File: src/rtl/uart_pkg.sv
`default_nettype none
// ============================================================================
//  Module      : uart_pkg
//  Description : Shared definitions for the UART receive path: receiver
//                state encodings and default frame/oversampling constants.
//  Revision    : 1.0 - initial release
// ============================================================================
package uart_pkg;

    // Default frame geometry
    localparam int c_default_width      = 8;
    localparam int c_default_oversample = 16;

    // Receiver state encodings
    typedef enum logic [2:0] {
        ST_IDLE   = 3'b000,
        ST_START  = 3'b001,
        ST_DATA   = 3'b010,
        ST_PARITY = 3'b011,
        ST_STOP   = 3'b100
    } rx_state_e;

endpackage : uart_pkg
`default_nettype wire

File: src/rtl/uart_rx_sync.sv
`default_nettype none
// ============================================================================
//  Module      : uart_rx_sync
//  Description : Two-flop synchronizer for the asynchronous serial line plus
//                falling-edge detect on the synchronized value. All flops
//                reset to 1 so an idle line never looks like a start edge.
//  Revision    : 1.0 - initial release
// ============================================================================
module uart_rx_sync
    import uart_pkg::*;
(
    input  logic clk,
    input  logic rst,
    input  logic rx_in,
    output logic rx_s,
    output logic fall
);

    logic r_meta_q, w_meta_d;
    logic r_sync_q, w_sync_d;
    logic r_prev_q, w_prev_d;

    // Next-value logic for the synchronizer chain and previous-sample flop
    always_comb begin
        w_meta_d = rx_in;
        w_sync_d = r_meta_q;
        w_prev_d = r_sync_q;
    end

    // Synchronizer and history registers, reset to line-idle
    always_ff @(posedge clk) begin
        if (rst) begin
            r_meta_q <= 1'b1;
            r_sync_q <= 1'b1;
            r_prev_q <= 1'b1;
        end else begin
            r_meta_q <= w_meta_d;
            r_sync_q <= w_sync_d;
            r_prev_q <= w_prev_d;
        end
    end

    assign rx_s = r_sync_q;
    assign fall = r_prev_q & ~r_sync_q;

endmodule : uart_rx_sync
`default_nettype wire

File: src/rtl/uart_receiver.sv
`default_nettype none
// ============================================================================
//  Module      : uart_receiver
//  Description : UART receive stage. Oversamples the serial line, validates
//                the start bit, mid-bit samples WIDTH data bits LSB first,
//                checks the stop bit and presents the byte on a valid/ready
//                output register with framing/overrun error pulses.
//                Optional even-parity bit enabled by `UART_RX_PARITY_EN.
//  Revision    : 1.0 - initial release
// ============================================================================
module uart_receiver
    import uart_pkg::*;
#(
    parameter int WIDTH      = c_default_width,
    parameter int OVERSAMPLE = c_default_oversample
) (
    input  logic             clk,
    input  logic             rst,
    input  logic             os_tick,
    input  logic             rx_in,
    input  logic             rx_ready,
    output logic [WIDTH-1:0] rx_data,
    output logic             rx_valid,
    output logic             busy,
    output logic             frame_err,
    output logic             overrun_err,
    output logic             parity_err
);

    localparam int c_tick_w = $clog2(OVERSAMPLE);
    localparam int c_bit_w  = (WIDTH > 1) ? $clog2(WIDTH) : 1;

    localparam logic [c_tick_w-1:0] c_tick_last = c_tick_w'(OVERSAMPLE - 1);
    localparam logic [c_tick_w-1:0] c_tick_mid  = c_tick_w'(OVERSAMPLE / 2 - 1);
    localparam logic [c_bit_w-1:0]  c_bit_last  = c_bit_w'(WIDTH - 1);

    logic w_rx_s;
    logic w_fall;

    rx_state_e            r_state_q, w_state_d;
    logic [c_tick_w-1:0]  r_tick_q,  w_tick_d;
    logic [c_bit_w-1:0]   r_bit_q,   w_bit_d;
    logic [WIDTH-1:0]     r_shreg_q, w_shreg_d;
    logic [WIDTH:0]       w_shift;
    logic [WIDTH-1:0]     r_data_q,  w_data_d;
    logic                 r_valid_q, w_valid_d;
    logic                 r_frame_err_q, w_frame_err_d;
    logic                 r_overrun_q,   w_overrun_d;
    logic                 w_load;
    logic                 w_stop_bad;
`ifdef UART_RX_PARITY_EN
    logic                 r_par_bad_q,    w_par_bad_d;
    logic                 r_parity_err_q, w_parity_err_d;
`endif

    uart_rx_sync u_sync (
        .clk   (clk),
        .rst   (rst),
        .rx_in (rx_in),
        .rx_s  (w_rx_s),
        .fall  (w_fall)
    );

    // New sample enters at the MSB so the first received bit ends in the LSB
    assign w_shift = {w_rx_s, r_shreg_q};

    // Frame sequencing: start validation, bit sampling and stop-bit check
    always_comb begin
        w_state_d  = r_state_q;
        w_tick_d   = r_tick_q;
        w_bit_d    = r_bit_q;
        w_shreg_d  = r_shreg_q;
        w_load     = 1'b0;
        w_stop_bad = 1'b0;
`ifdef UART_RX_PARITY_EN
        w_par_bad_d = r_par_bad_q;
`endif
        case (r_state_q)
            ST_IDLE: begin
                // Edge-triggered: a line held low cannot re-trigger
                if (w_fall) begin
                    w_tick_d  = '0;
                    w_state_d = ST_START;
                end
            end
            ST_START: begin
                if (os_tick) begin
                    if (r_tick_q == c_tick_mid) begin
                        if (!w_rx_s) begin
                            w_tick_d  = '0;
                            w_bit_d   = '0;
                            w_state_d = ST_DATA;
`ifdef UART_RX_PARITY_EN
                            w_par_bad_d = 1'b0;
`endif
                        end else begin
                            // Line back high at mid start bit: glitch
                            w_state_d = ST_IDLE;
                        end
                    end else begin
                        w_tick_d = r_tick_q + 1'b1;
                    end
                end
            end
            ST_DATA: begin
                if (os_tick) begin
                    if (r_tick_q == c_tick_last) begin
                        w_shreg_d = w_shift[WIDTH:1];
                        w_tick_d  = '0;
                        if (r_bit_q == c_bit_last) begin
`ifdef UART_RX_PARITY_EN
                            w_state_d = ST_PARITY;
`else
                            w_state_d = ST_STOP;
`endif
                        end else begin
                            w_bit_d = r_bit_q + 1'b1;
                        end
                    end else begin
                        w_tick_d = r_tick_q + 1'b1;
                    end
                end
            end
`ifdef UART_RX_PARITY_EN
            ST_PARITY: begin
                if (os_tick) begin
                    if (r_tick_q == c_tick_last) begin
                        w_par_bad_d = (^r_shreg_q) ^ w_rx_s;
                        w_tick_d    = '0;
                        w_state_d   = ST_STOP;
                    end else begin
                        w_tick_d = r_tick_q + 1'b1;
                    end
                end
            end
`endif
            ST_STOP: begin
                if (os_tick) begin
                    if (r_tick_q == c_tick_last) begin
                        w_tick_d  = '0;
                        w_state_d = ST_IDLE;
                        if (w_rx_s) begin
                            w_load = 1'b1;
                        end else begin
                            w_stop_bad = 1'b1;
                        end
                    end else begin
                        w_tick_d = r_tick_q + 1'b1;
                    end
                end
            end
            default: begin
                w_state_d = ST_IDLE;
            end
        endcase
    end

    // Output register handshake and error pulse generation
    always_comb begin
        w_data_d      = r_data_q;
        w_valid_d     = r_valid_q;
        w_overrun_d   = 1'b0;
        w_frame_err_d = w_stop_bad;
`ifdef UART_RX_PARITY_EN
        w_parity_err_d = 1'b0;
`endif
        if (w_load) begin
            // A concurrent consume frees the slot, so only an unconsumed
            // byte being overwritten counts as overrun
            w_data_d    = r_shreg_q;
            w_valid_d   = 1'b1;
            w_overrun_d = r_valid_q & ~rx_ready;
`ifdef UART_RX_PARITY_EN
            w_parity_err_d = r_par_bad_q;
`endif
        end else if (r_valid_q && rx_ready) begin
            w_valid_d = 1'b0;
        end
    end

    // State, counter, shift and output registers
    always_ff @(posedge clk) begin
        if (rst) begin
            r_state_q     <= ST_IDLE;
            r_tick_q      <= '0;
            r_bit_q       <= '0;
            r_shreg_q     <= '0;
            r_data_q      <= '0;
            r_valid_q     <= 1'b0;
            r_frame_err_q <= 1'b0;
            r_overrun_q   <= 1'b0;
`ifdef UART_RX_PARITY_EN
            r_par_bad_q    <= 1'b0;
            r_parity_err_q <= 1'b0;
`endif
        end else begin
            r_state_q     <= w_state_d;
            r_tick_q      <= w_tick_d;
            r_bit_q       <= w_bit_d;
            r_shreg_q     <= w_shreg_d;
            r_data_q      <= w_data_d;
            r_valid_q     <= w_valid_d;
            r_frame_err_q <= w_frame_err_d;
            r_overrun_q   <= w_overrun_d;
`ifdef UART_RX_PARITY_EN
            r_par_bad_q    <= w_par_bad_d;
            r_parity_err_q <= w_parity_err_d;
`endif
        end
    end

    assign rx_data     = r_data_q;
    assign rx_valid    = r_valid_q;
    assign busy        = (r_state_q != ST_IDLE);
    assign frame_err   = r_frame_err_q;
    assign overrun_err = r_overrun_q;
`ifdef UART_RX_PARITY_EN
    assign parity_err  = r_parity_err_q;
`else
    assign parity_err  = 1'b0;
`endif

endmodule : uart_receiver
`default_nettype wire

File: config.mk
export PLATFORM = ihp-sg13g2
export DESIGN_NAME = uart_receiver
export DESIGN_NICKNAME = d
export VERILOG_FILES = /design/src/rtl/uart_pkg.sv /design/src/rtl/uart_rx_sync.sv /design/src/rtl/uart_receiver.sv
export SDC_FILE = /design/constraint.sdc
export NUM_CORES = 1
export LEC_CHECK = 0
export ABC_CLOCK_PERIOD_IN_PS = 1230
export BUFFER_PORTS_ARGS = -buffer_cell sg13g2_buf_2
export CAP_MARGIN = 30
export CORE_ASPECT_RATIO = 1.25
export CORE_UTILIZATION = 30
export CTS_BUF_LIST = sg13g2_buf_8 sg13g2_buf_16
export DETAILED_ROUTE_END_ITERATION = 10
export PLACE_DENSITY_LB_ADDON = 0.08
export REMOVE_ABC_BUFFERS = 1
export SETUP_SLACK_MARGIN = 0.5
export SLEW_MARGIN = 20
export SYNTH_ARGS = -nofsm -noshare
export SYNTH_HDL_FRONTEND = slang
export SYNTH_HIERARCHICAL = 1
export SYNTH_SLANG_ARGS = --single-unit
File: constraint.sdc
create_clock -name clk -period 1.23 [get_ports clk]
set_input_delay 0.123 -clock clk [delete_from_list [all_inputs] [get_ports clk]]
set_output_delay 0.123 -clock clk [all_outputs]
set_load 0.02 [all_outputs]
# Word-level counts from Yosys, hierarchy flattened
# Index checks and enable logic that the tools add are counted.
[word_totals] reg_bits=32 input_bits=5 elab_cells=83
[op_classes] addsub=2 eq_ne=18 n_mux=31 bitwise_logic=8 reduce_logical=13
[op_table] op="3-bit 2-to-1 mux" n=14
[op_table] op="4-bit 2-to-1 mux" n=6
[op_table] op="2-bit inequality test (second input constant)" n=9
[op_table] op="3-bit case mux with 4 select lines" n=1
[op_table] op="4-bit case mux with 3 select lines" n=1
[op_table] op="8-bit AND reduction" n=1
[op_table] op="1-bit 2-to-1 mux" n=7
[op_table] op="7-bit AND reduction" n=1
[op_table] op="3-bit == test (second input constant)" n=2
[op_table] op="1-bit inverter" n=6
[op_table] op="3-bit case mux with 2 select lines" n=1
[op_table] op="3-bit nonzero test" n=2
[op_table] op="5-bit AND reduction" n=1
[op_table] op="4-bit by 1-bit adder with 4-bit output (second input constant)" n=1
[op_table] op="4-bit by 3-bit == test with 1-bit output (second input constant)" n=1
[op_table] op="4-bit == test (second input constant)" n=1
[op_table] op="2-bit by 1-bit inequality test with 1-bit output (second input constant)" n=2
[op_table] op="2-bit nonzero test" n=2
[op_table] op="2-bit OR reduction" n=2
[op_table] op="4-bit OR reduction" n=1
[op_table] op="3-bit by 1-bit adder with 3-bit output (second input constant)" n=1
[op_table] op="3-bit by 1-bit == test with 1-bit output (second input constant)" n=1
[op_table] op="3-bit by 2-bit == test with 1-bit output (second input constant)" n=1
[op_table] op="3-bit zero test" n=1
[op_table] op="other kinds (5)" n=6

# Depth between registers and ports, before layout
# Gate-level depths: netlist of the first run.
[depth] word_depth=6 mapped_depth=7 depth_no_buf=6

# Modules after synthesis
# Netlist of the first run, hierarchy kept.
[modules_own_cells] mod="uart_receiver" n_inst=1 cells_per_inst=177 area_each_um2=2877.6
[modules_own_cells] mod="uart_rx_sync" n_inst=1 cells_per_inst=8 area_each_um2=190.5

# Worst setup path after synthesis of the first run
# OpenSTA, ideal clock, no wires.
[synth_path] kind="reg-to-reg" from="register u_sync.r_sync_q (netlist: u_sync/rx_s)" to="register r_tick_q[2]" setup_time_ns=0.117 arrival_time_ns=0.954 setup_slack_ns=0.159 path_stages_with_launch=7 path_cell_list="dfrbpq_1 > nor3_1 > nor2_1 > a221oi_1 > buf_4 > mux2_2 > and3_1"
[synth_via] elab_chain_cells=4
[synth_lines] element="start: declaration" line_no="uart_rx_sync.sv:20" source="logic r_sync_q, w_sync_d;"
[synth_lines] element="start signal: assignment" line_no="uart_rx_sync.sv:38" source="r_sync_q <= w_sync_d;"
[synth_lines] element="1-bit inverter" line_no="uart_rx_sync.sv:44" source="assign fall = r_prev_q & ~r_sync_q;"
[synth_lines] element="1-bit AND" line_no="uart_rx_sync.sv:44"
[synth_lines] element="2-bit by 1-bit inequality test with 1-bit output (no line)"
[synth_lines] element="5-bit AND reduction (no line) *"
[synth_lines] element="end signal: assignment" line_no="uart_receiver.sv:198" source="r_tick_q <= w_tick_d;"
[synth_lines] element="end: declaration" line_no="uart_receiver.sv:41" source="logic [c_tick_w-1:0] r_tick_q, w_tick_d;"
# Every way passes the cells marked *; elsewhere a longest branch is shown, timed or not.
# A chain may end at the register's enable or synchronous reset.

# Final worst setup path of the first run
[layout_path] from="register r_state_q[1]" to="register r_data_q[1] (netlist: rx_data[1])"
[layout_via] elab_chain_cells=2
[layout_lines] element="start: declaration" line_no="uart_receiver.sv:40" source="rx_state_e r_state_q, w_state_d;"
[layout_lines] element="start signal: assignment" line_no="uart_receiver.sv:197" source="r_state_q <= w_state_d;"
[layout_lines] element="3-bit == test" line_no="uart_receiver.sv:78" source="case (r_state_q)"
[layout_lines] element="1-bit 2-to-1 mux" line_no="uart_receiver.sv:78"
[layout_lines] element="end signal: assignment" line_no="uart_receiver.sv:201" source="r_data_q <= w_data_d;"
[layout_lines] element="end: declaration" line_no="uart_receiver.sv:45" source="logic [WIDTH-1:0] r_data_q, w_data_d;"
# Every way passes these cells.

==> results of run 1 <==
## final cells by class
type / instances / share of cell area
Clock buffer: 9 / 0.0513
Timing Repair Buffer: 60 / 0.146
Multi-Input combinational cell: 133 / 0.354
Inverter: 6 / 0.00877
Tie cell: 33 / 0.0579
Sequential cell: 32 / 0.382
## cell usage in the layout (no fill, tap or decap), types with 5 or more instances in the layout
cell type	netlist	final
a21oi_1	20	8
a21oi_2	8	20
buf_1	4	28
buf_2	2	23
buf_8	2	16
dfrbpq_1	32	25
dfrbpq_2	0	7
nand2_1	30	20
nand2_2	9	19
nand2b_1	9	8
nor2_1	9	7
o21ai_1	6	6
or2_1	5	5
tiehi	2	32
## layer usage
layer	share of wire	up-vias	GRT usage
Metal5	0	-	0
Metal2	0.60	558	0.106
Metal3	0.40	2	0.0624
Metal4	0.00059	0	0
Metal1	-	790	-
## per-stage QoR
step                power [mW]  utilization
finish                    2.45        0.420
CTS                       2.47        0.401
floorplan                 1.54            -
global route              2.55        0.420
global placement          1.60        0.357
detailed placement        1.60        0.357
## cells by family (layout without fill, tap and decap cells)
| family | Yosys count | after routing | synth area share |
|---|---|---|---|
| mux | 3 | 3 | 0.0183 |
| flops | 32 | 32 | 0.511 |
| simple gates | 88 | 88 | 0.259 |
| compound gates | 40 | 40 | 0.140 |
| other cells | 3 | 33 | 0.00710 |
| buf+inv | 17 | 75 | 0.0556 |
| xor+xnor | 2 | 2 | 0.00946 |
## worst register-to-register path, stage delays in order (launching register included)
cell and delay [ns]:
dfrbpq_2 0.22, buf_2 0.10, buf_1 0.07, nor4_2 0.19, and2_1 0.15, buf_8 0.10
nand2_2 0.06, a21oi_2 0.06
## power breakdown
group / internal [mW] / switching, mW / total, mW
clock: 0.535 / 0.286 / 0.821
sequential: 1.42 / 0.00808 / 1.43
combinational: 0.0907 / 0.109 / 0.200
total: 2.05 / 0.403 / 2.45
## flip-flops by register name (all words and copies together) (netlist names)
signal and count:
u_sync/r_prev_q 1, u_sync/rx_s 1, u_sync/r_meta_q 1, overrun_err 1, frame_err 1, r_tick_q 4, rx_data 8, r_shreg_q 8
r_bit_q 3, rx_valid 1, r_state_q 3
## worst min path at each step
| stage | start | cells past startpoint | slack (ns) | to |
|---|---|---|---|---|
| floorplan | rst | 1 | 0.17 | rx_data[0]$_SDFFE_PP0P_ |
| global placement | u_sync/r_meta_q$_SDFF_PP1_ | 1 | 0.27 | u_sync/rx_s$_SDFF_PP1_ |
| finish | rx_in | 2 | 0.12 | u_sync/r_meta_q$_SDFF_PP1_ |
| detailed placement | u_sync/r_meta_q$_SDFF_PP1_ | 1 | 0.27 | u_sync/rx_s$_SDFF_PP1_ |
| global route | rx_in | 2 | 0.10 | u_sync/r_meta_q$_SDFF_PP1_ |
| CTS | rx_in | 2 | 0.11 | u_sync/r_meta_q$_SDFF_PP1_ |
## repair_timing
action | CTS | global route
setup buffers | 13 | 9
gates resized for setup | 25 | 26
hold buffers | 0 | 0
pin swaps | 21 | 6
gates cloned | 0 | 0
endpoints found under the setup margin | 30 | 30
==> impl_metrics.toml, run 1 <==
[clocking]
clk_path_buf_depth = 2
root_buffer = "buf_8"
cts.sinks = 32
cts_tree = "done"
htreeDepth = 3
cts_inserted_buffers = 9
path_clk_slew_ns = 0.03
clk_latency_ns = 0.17

[sta]
hold_viol_final = 0
setup_ws_ns = 0.170
setup_viol = 0
maxSlewViolCount = 0
period_needed_ns = 1.06
setup_tns_ns = 0
fin_crit_sh = 0.862
clock.fmax_ghz = 0.944
grt_setup_unrepaired = "true"
fanout_violations = 0
hold_ws_ns = 0.119
tightest_slew_ns = 0.253
finalClockSkew_ns = 0.00373
slew_headroom = 0.899

[outcome]
status = "completed"

[synth]
synth_cell_types = 34
synth_common_cells = "32 x dfrbpq_1, 30 x nand2_1, 20 x a21oi_1"
syn_inst = 185
syn_avg_cell_area_um2 = 16.6
synth-main-ff-cell = "dfrbpq_1"
synth.top_cells.by_area = "dfrbpq_1 51%, nand2_1 7.1%, a21oi_1 5.9%, a21oi_2 3.8%, nand2_2 3.2%"
yosysMostFrequentCell = "dfrbpq_1"
synth_area_leader_cell = "dfrbpq_1"
synth_warnings = 4
synth-seq-cells = 32
netlist.area_leader.share = 0.511
ys_seq_area_frac = 0.511
synthesis.area_mm2 = 0.00307

[placed_design]
dp_cells = 242
post_dp_cell_area_mm2 = 0.00351
hpwl_um = 3620
place_ws_ns = 0.0776
place.gp.congestion = 0.451
port_buffers = 16

[cells_and_area]
n_fill_cell = 636
n_antenna_cell = 0
layout-drive-gt1-share = 0.377
fin_nets = 280
finalNonFillerCells = 273
design_area_mm2 = 0.00414
multi_input_area_mm2 = 0.00146
syn2layout_area_growth_pct = 34.8
regArea_mm2 = 0.00158

[floorplanning]
num_rows = 29
die-area_mm2 = 0.0186
chipHeight_um = 148
core_area_mm2 = 0.00984
tap_cells = 0
ios = 18
start_util = 0.312
die_x_um = 125

[route]
wl_per_cell_um = 18.6
drc_errors = 0
viasPerCell = 4.95
vias = 1350
wl_metal2_um = 3040
drt-initial-drc-count = 70
wl_um = 5080
ant_nets = 0
dr.pass1.iters = 4
dr_wl_metal4_um = 3
wl_metal3_um = 2040

[worst_setup_path]
crit_path_start_kind = "register"
cp_num_buf_inv = 3
arrival_ns = 1.10
cpLargestDelayFamily = "simple AND/OR/NAND/NOR gates"
rr_worst_depth = 7
endpoint = "rx_data[1]$_SDFFE_PP0P_"
critical_path.max_fanout = 8
r2r-end = "rx_data[1]$_SDFFE_PP0P_"
slowest_delay_ns = 0.22
r2r_start = "r_state_q[1]$_SDFFE_PP0P_"
crit_start = "r_state_q[1]$_SDFFE_PP0P_"
cp-end-kind = "register"
r2r_slack_ns = 0.17
crit_type = "register to register"
crit_chain = "buf_2, buf_1, nor4_2, and2_1, buf_8, nand2_2, a21oi_2"
path_depth = 7
cp_slowest_cell = "dfrbpq_2"
required_ns = 1.27

[global_route]
antenna_found_initial = 0
grtUsageTotal = 0.0407
grt_overflow_total = 0
grt_pass1_vias = 1426
grt_pass1_wl_um = 8200
grt_max_degree = 9

[hold_path]
min_path_type = "primary input to register"

[power_and_ir_drop]
powerDensity_mw_per_mm2 = 592
max-vdd-ir-drop_uv = 5790
power_leakage_nw = 373

[job]
max_cap_viol_count = 0
Note: power is estimated with default switching activity, not from simulation.
==> inputs of run 2 (changes only) <==
--- a/config.mk
+++ b/config.mk
@@ -9,9 +9,10 @@
 export BUFFER_PORTS_ARGS = -buffer_cell sg13g2_buf_2
 export CAP_MARGIN = 30
 export CORE_ASPECT_RATIO = 1.25
-export CORE_UTILIZATION = 30
+export CORE_UTILIZATION = 58
 export CTS_BUF_LIST = sg13g2_buf_8 sg13g2_buf_16
 export DETAILED_ROUTE_END_ITERATION = 10
+export GPL_ROUTABILITY_DRIVEN = 0
 export PLACE_DENSITY_LB_ADDON = 0.08
 export REMOVE_ABC_BUFFERS = 1
 export SETUP_SLACK_MARGIN = 0.5
==> run 2 against run 1 <==
Critical path depth stayed put. Clock power hardly changed. Sequential cell count stayed put. Routed wire length is 11% higher. Sequential share of layout area is 0.24 points lower. Final area is 0.75% higher. Setup slack worse by 0.056 ns. Critical endpoint is now r_tick_q[2]$_SDFFE_PP0P_.
==> impl_metrics.toml, run 2 (synthesized netlist as in run 1, its figures left out) <==
[global_route]
grt_overflow_total = 0
grt_max_degree = 9
grtUsageTotal = 0.0711
grt_pass1_vias = 1506
antenna_found_initial = 0
grt_pass1_wl_um = 9010

[power_and_ir_drop]
powerDensity_mw_per_mm2 = 591
max-vdd-ir-drop_uv = 7480
power_leakage_nw = 89.8

[worst_setup_path]
cp-end-kind = "register"
cp_slowest_cell = "mux2_2"
path_common_cell = "nor2b_2"
slowest_delay_ns = 0.19
required_ns = 1.28
r2r-end = "r_tick_q[2]$_SDFFE_PP0P_"
rr_worst_depth = 7
critical_path.max_fanout = 6
crit_path_start_kind = "register"
r2r_start = "u_sync/r_prev_q$_SDFF_PP1_"
crit_type = "register to register"
arrival_ns = 1.17
r2r_slack_ns = 0.11
crit_chain = "nor2b_2, nor2b_2, a21oi_2, a221oi_1, buf_2, mux2_2, and3_1"

[floorplanning]
num_rows = 21
die-area_mm2 = 0.0116
tap_cells = 0
start_util = 0.601
chipHeight_um = 116
ios = 18
die_x_um = 100
core_area_mm2 = 0.00511

[sta]
period_needed_ns = 1.12
clock.fmax_ghz = 0.896
hold_viol_final = 0
setup_viol = 0
grt_setup_unrepaired = "true"
slew_headroom = 0.906
finalClockSkew_ns = 0.00404
fin_crit_sh = 0.907
maxSlewViolCount = 0
setup_tns_ns = 0
setup_ws_ns = 0.114
hold_ws_ns = 0.126
fanout_violations = 0
tightest_slew_ns = 0.237

[clocking]
cts.sinks = 32
root_buffer = "buf_8"
cts_hold_buf = 0
cts_tree = "done"
clk_latency_ns = 0.17
clk_path_buf_depth = 2
path_clk_slew_ns = 0.03
htreeDepth = 3
cts_inserted_buffers = 9

[hold_path]
min_path_type = "primary input to register"
min_from = "rx_in"
min_path_cells = 2
min_to = "u_sync/r_meta_q$_SDFF_PP1_"

[cells_and_area]
layout_commonest_cell = "tiehi"
syn2layout_area_growth_pct = 35.8
finalNonFillerCells = 273
layout-drive-gt1-share = 0.421
n_antenna_cell = 0
design_area_mm2 = 0.00417
fin_nets = 280
final_cell_mix = "32 x tiehi, 27 x buf_1, 26 x nand2_2, 25 x buf_2, 24 x dfrbpq_1"

[placed_design]
dp_cells = 237
port_buffers = 16
hpwl_um = 3750
place_ws_ns = 0.0174
post_dp_cell_area_mm2 = 0.00342

[job]
max_cap_viol_count = 0

[route]
dr.pass1.iters = 4
ant_nets = 0
vias = 1502
wl_metal2_um = 3220
drt-initial-drc-count = 96
wl_per_cell_um = 20.7
viasPerCell = 5.50
wl_metal3_um = 1990
wl_um = 5660
drc_errors = 0
dr_wl_metal4_um = 455

[outcome]
status = "completed"
run 2: routing by layer:
metal,up-vias,share of wire,track usage
Metal3,62,0.35,0.0878
Metal1,791,-,-
Metal4,0,0.080,0.00200
Metal2,649,0.57,0.206
Metal5,-,0,0
run 2: report_power, final:
group / internal, mW / switching [mW]
registers: 1.42 / 0.0108
clock network: 0.535 / 0.283
logic: 0.0992 / 0.115
run 2: final cells by class:
type	count	area (µm²)
Fill cell	195	938
Sequential cell	32	1580
Tie cell	33	240
Clock buffer	9	212
Timing Repair Buffer	60	593
Inverter	6	36.3
Multi-Input combinational cell	133	1500
run 2: through the flow:
step                      total power, mW  utilization
after floorplan                      1.54            -
after global placement               1.59        0.671
after detailed placement             1.59        0.671
after CTS                            2.46        0.774
after global routing                 2.54        0.816
final                                2.46        0.816
run 2: timing repair:
item,4_1_cts,5_1_grt
pin swaps,33,37
cloned,0,0
gates resized for setup,38,31
setup buffers,19,8
endpoints found under the setup margin,30,30
run 2: worst max-delay path by stage:
stage | cells after the start | end | start
finish | 7 | r_tick_q[2]$_SDFFE_PP0P_ | u_sync/r_prev_q$_SDFF_PP1_
global placement | 6 | r_bit_q[1]$_SDFFE_PP0P_ | r_state_q[1]$_SDFFE_PP0P_
global route | 7 | r_shreg_q[6]$_SDFFE_PP0P_ | r_state_q[2]$_SDFFE_PP0P_
CTS | 7 | r_tick_q[2]$_SDFFE_PP0P_ | u_sync/r_prev_q$_SDFF_PP1_
detailed placement | 5 | rx_data[0]$_SDFFE_PP0P_ | r_tick_q[2]$_SDFFE_PP0P_
floorplan | 5 | r_tick_q[2]$_SDFFE_PP0P_ | r_state_q[1]$_SDFFE_PP0P_
run 2: critical path, delay by kind of cell, from the launching register on:
family / cells / cell delay [ns]
AND/OR/NAND/NOR: 3 / 0.30
AO/OA/AOI/OAI: 2 / 0.20
multiplexers: 1 / 0.19
flip-flops: 1 / 0.17
buffers and inverters: 1 / 0.15
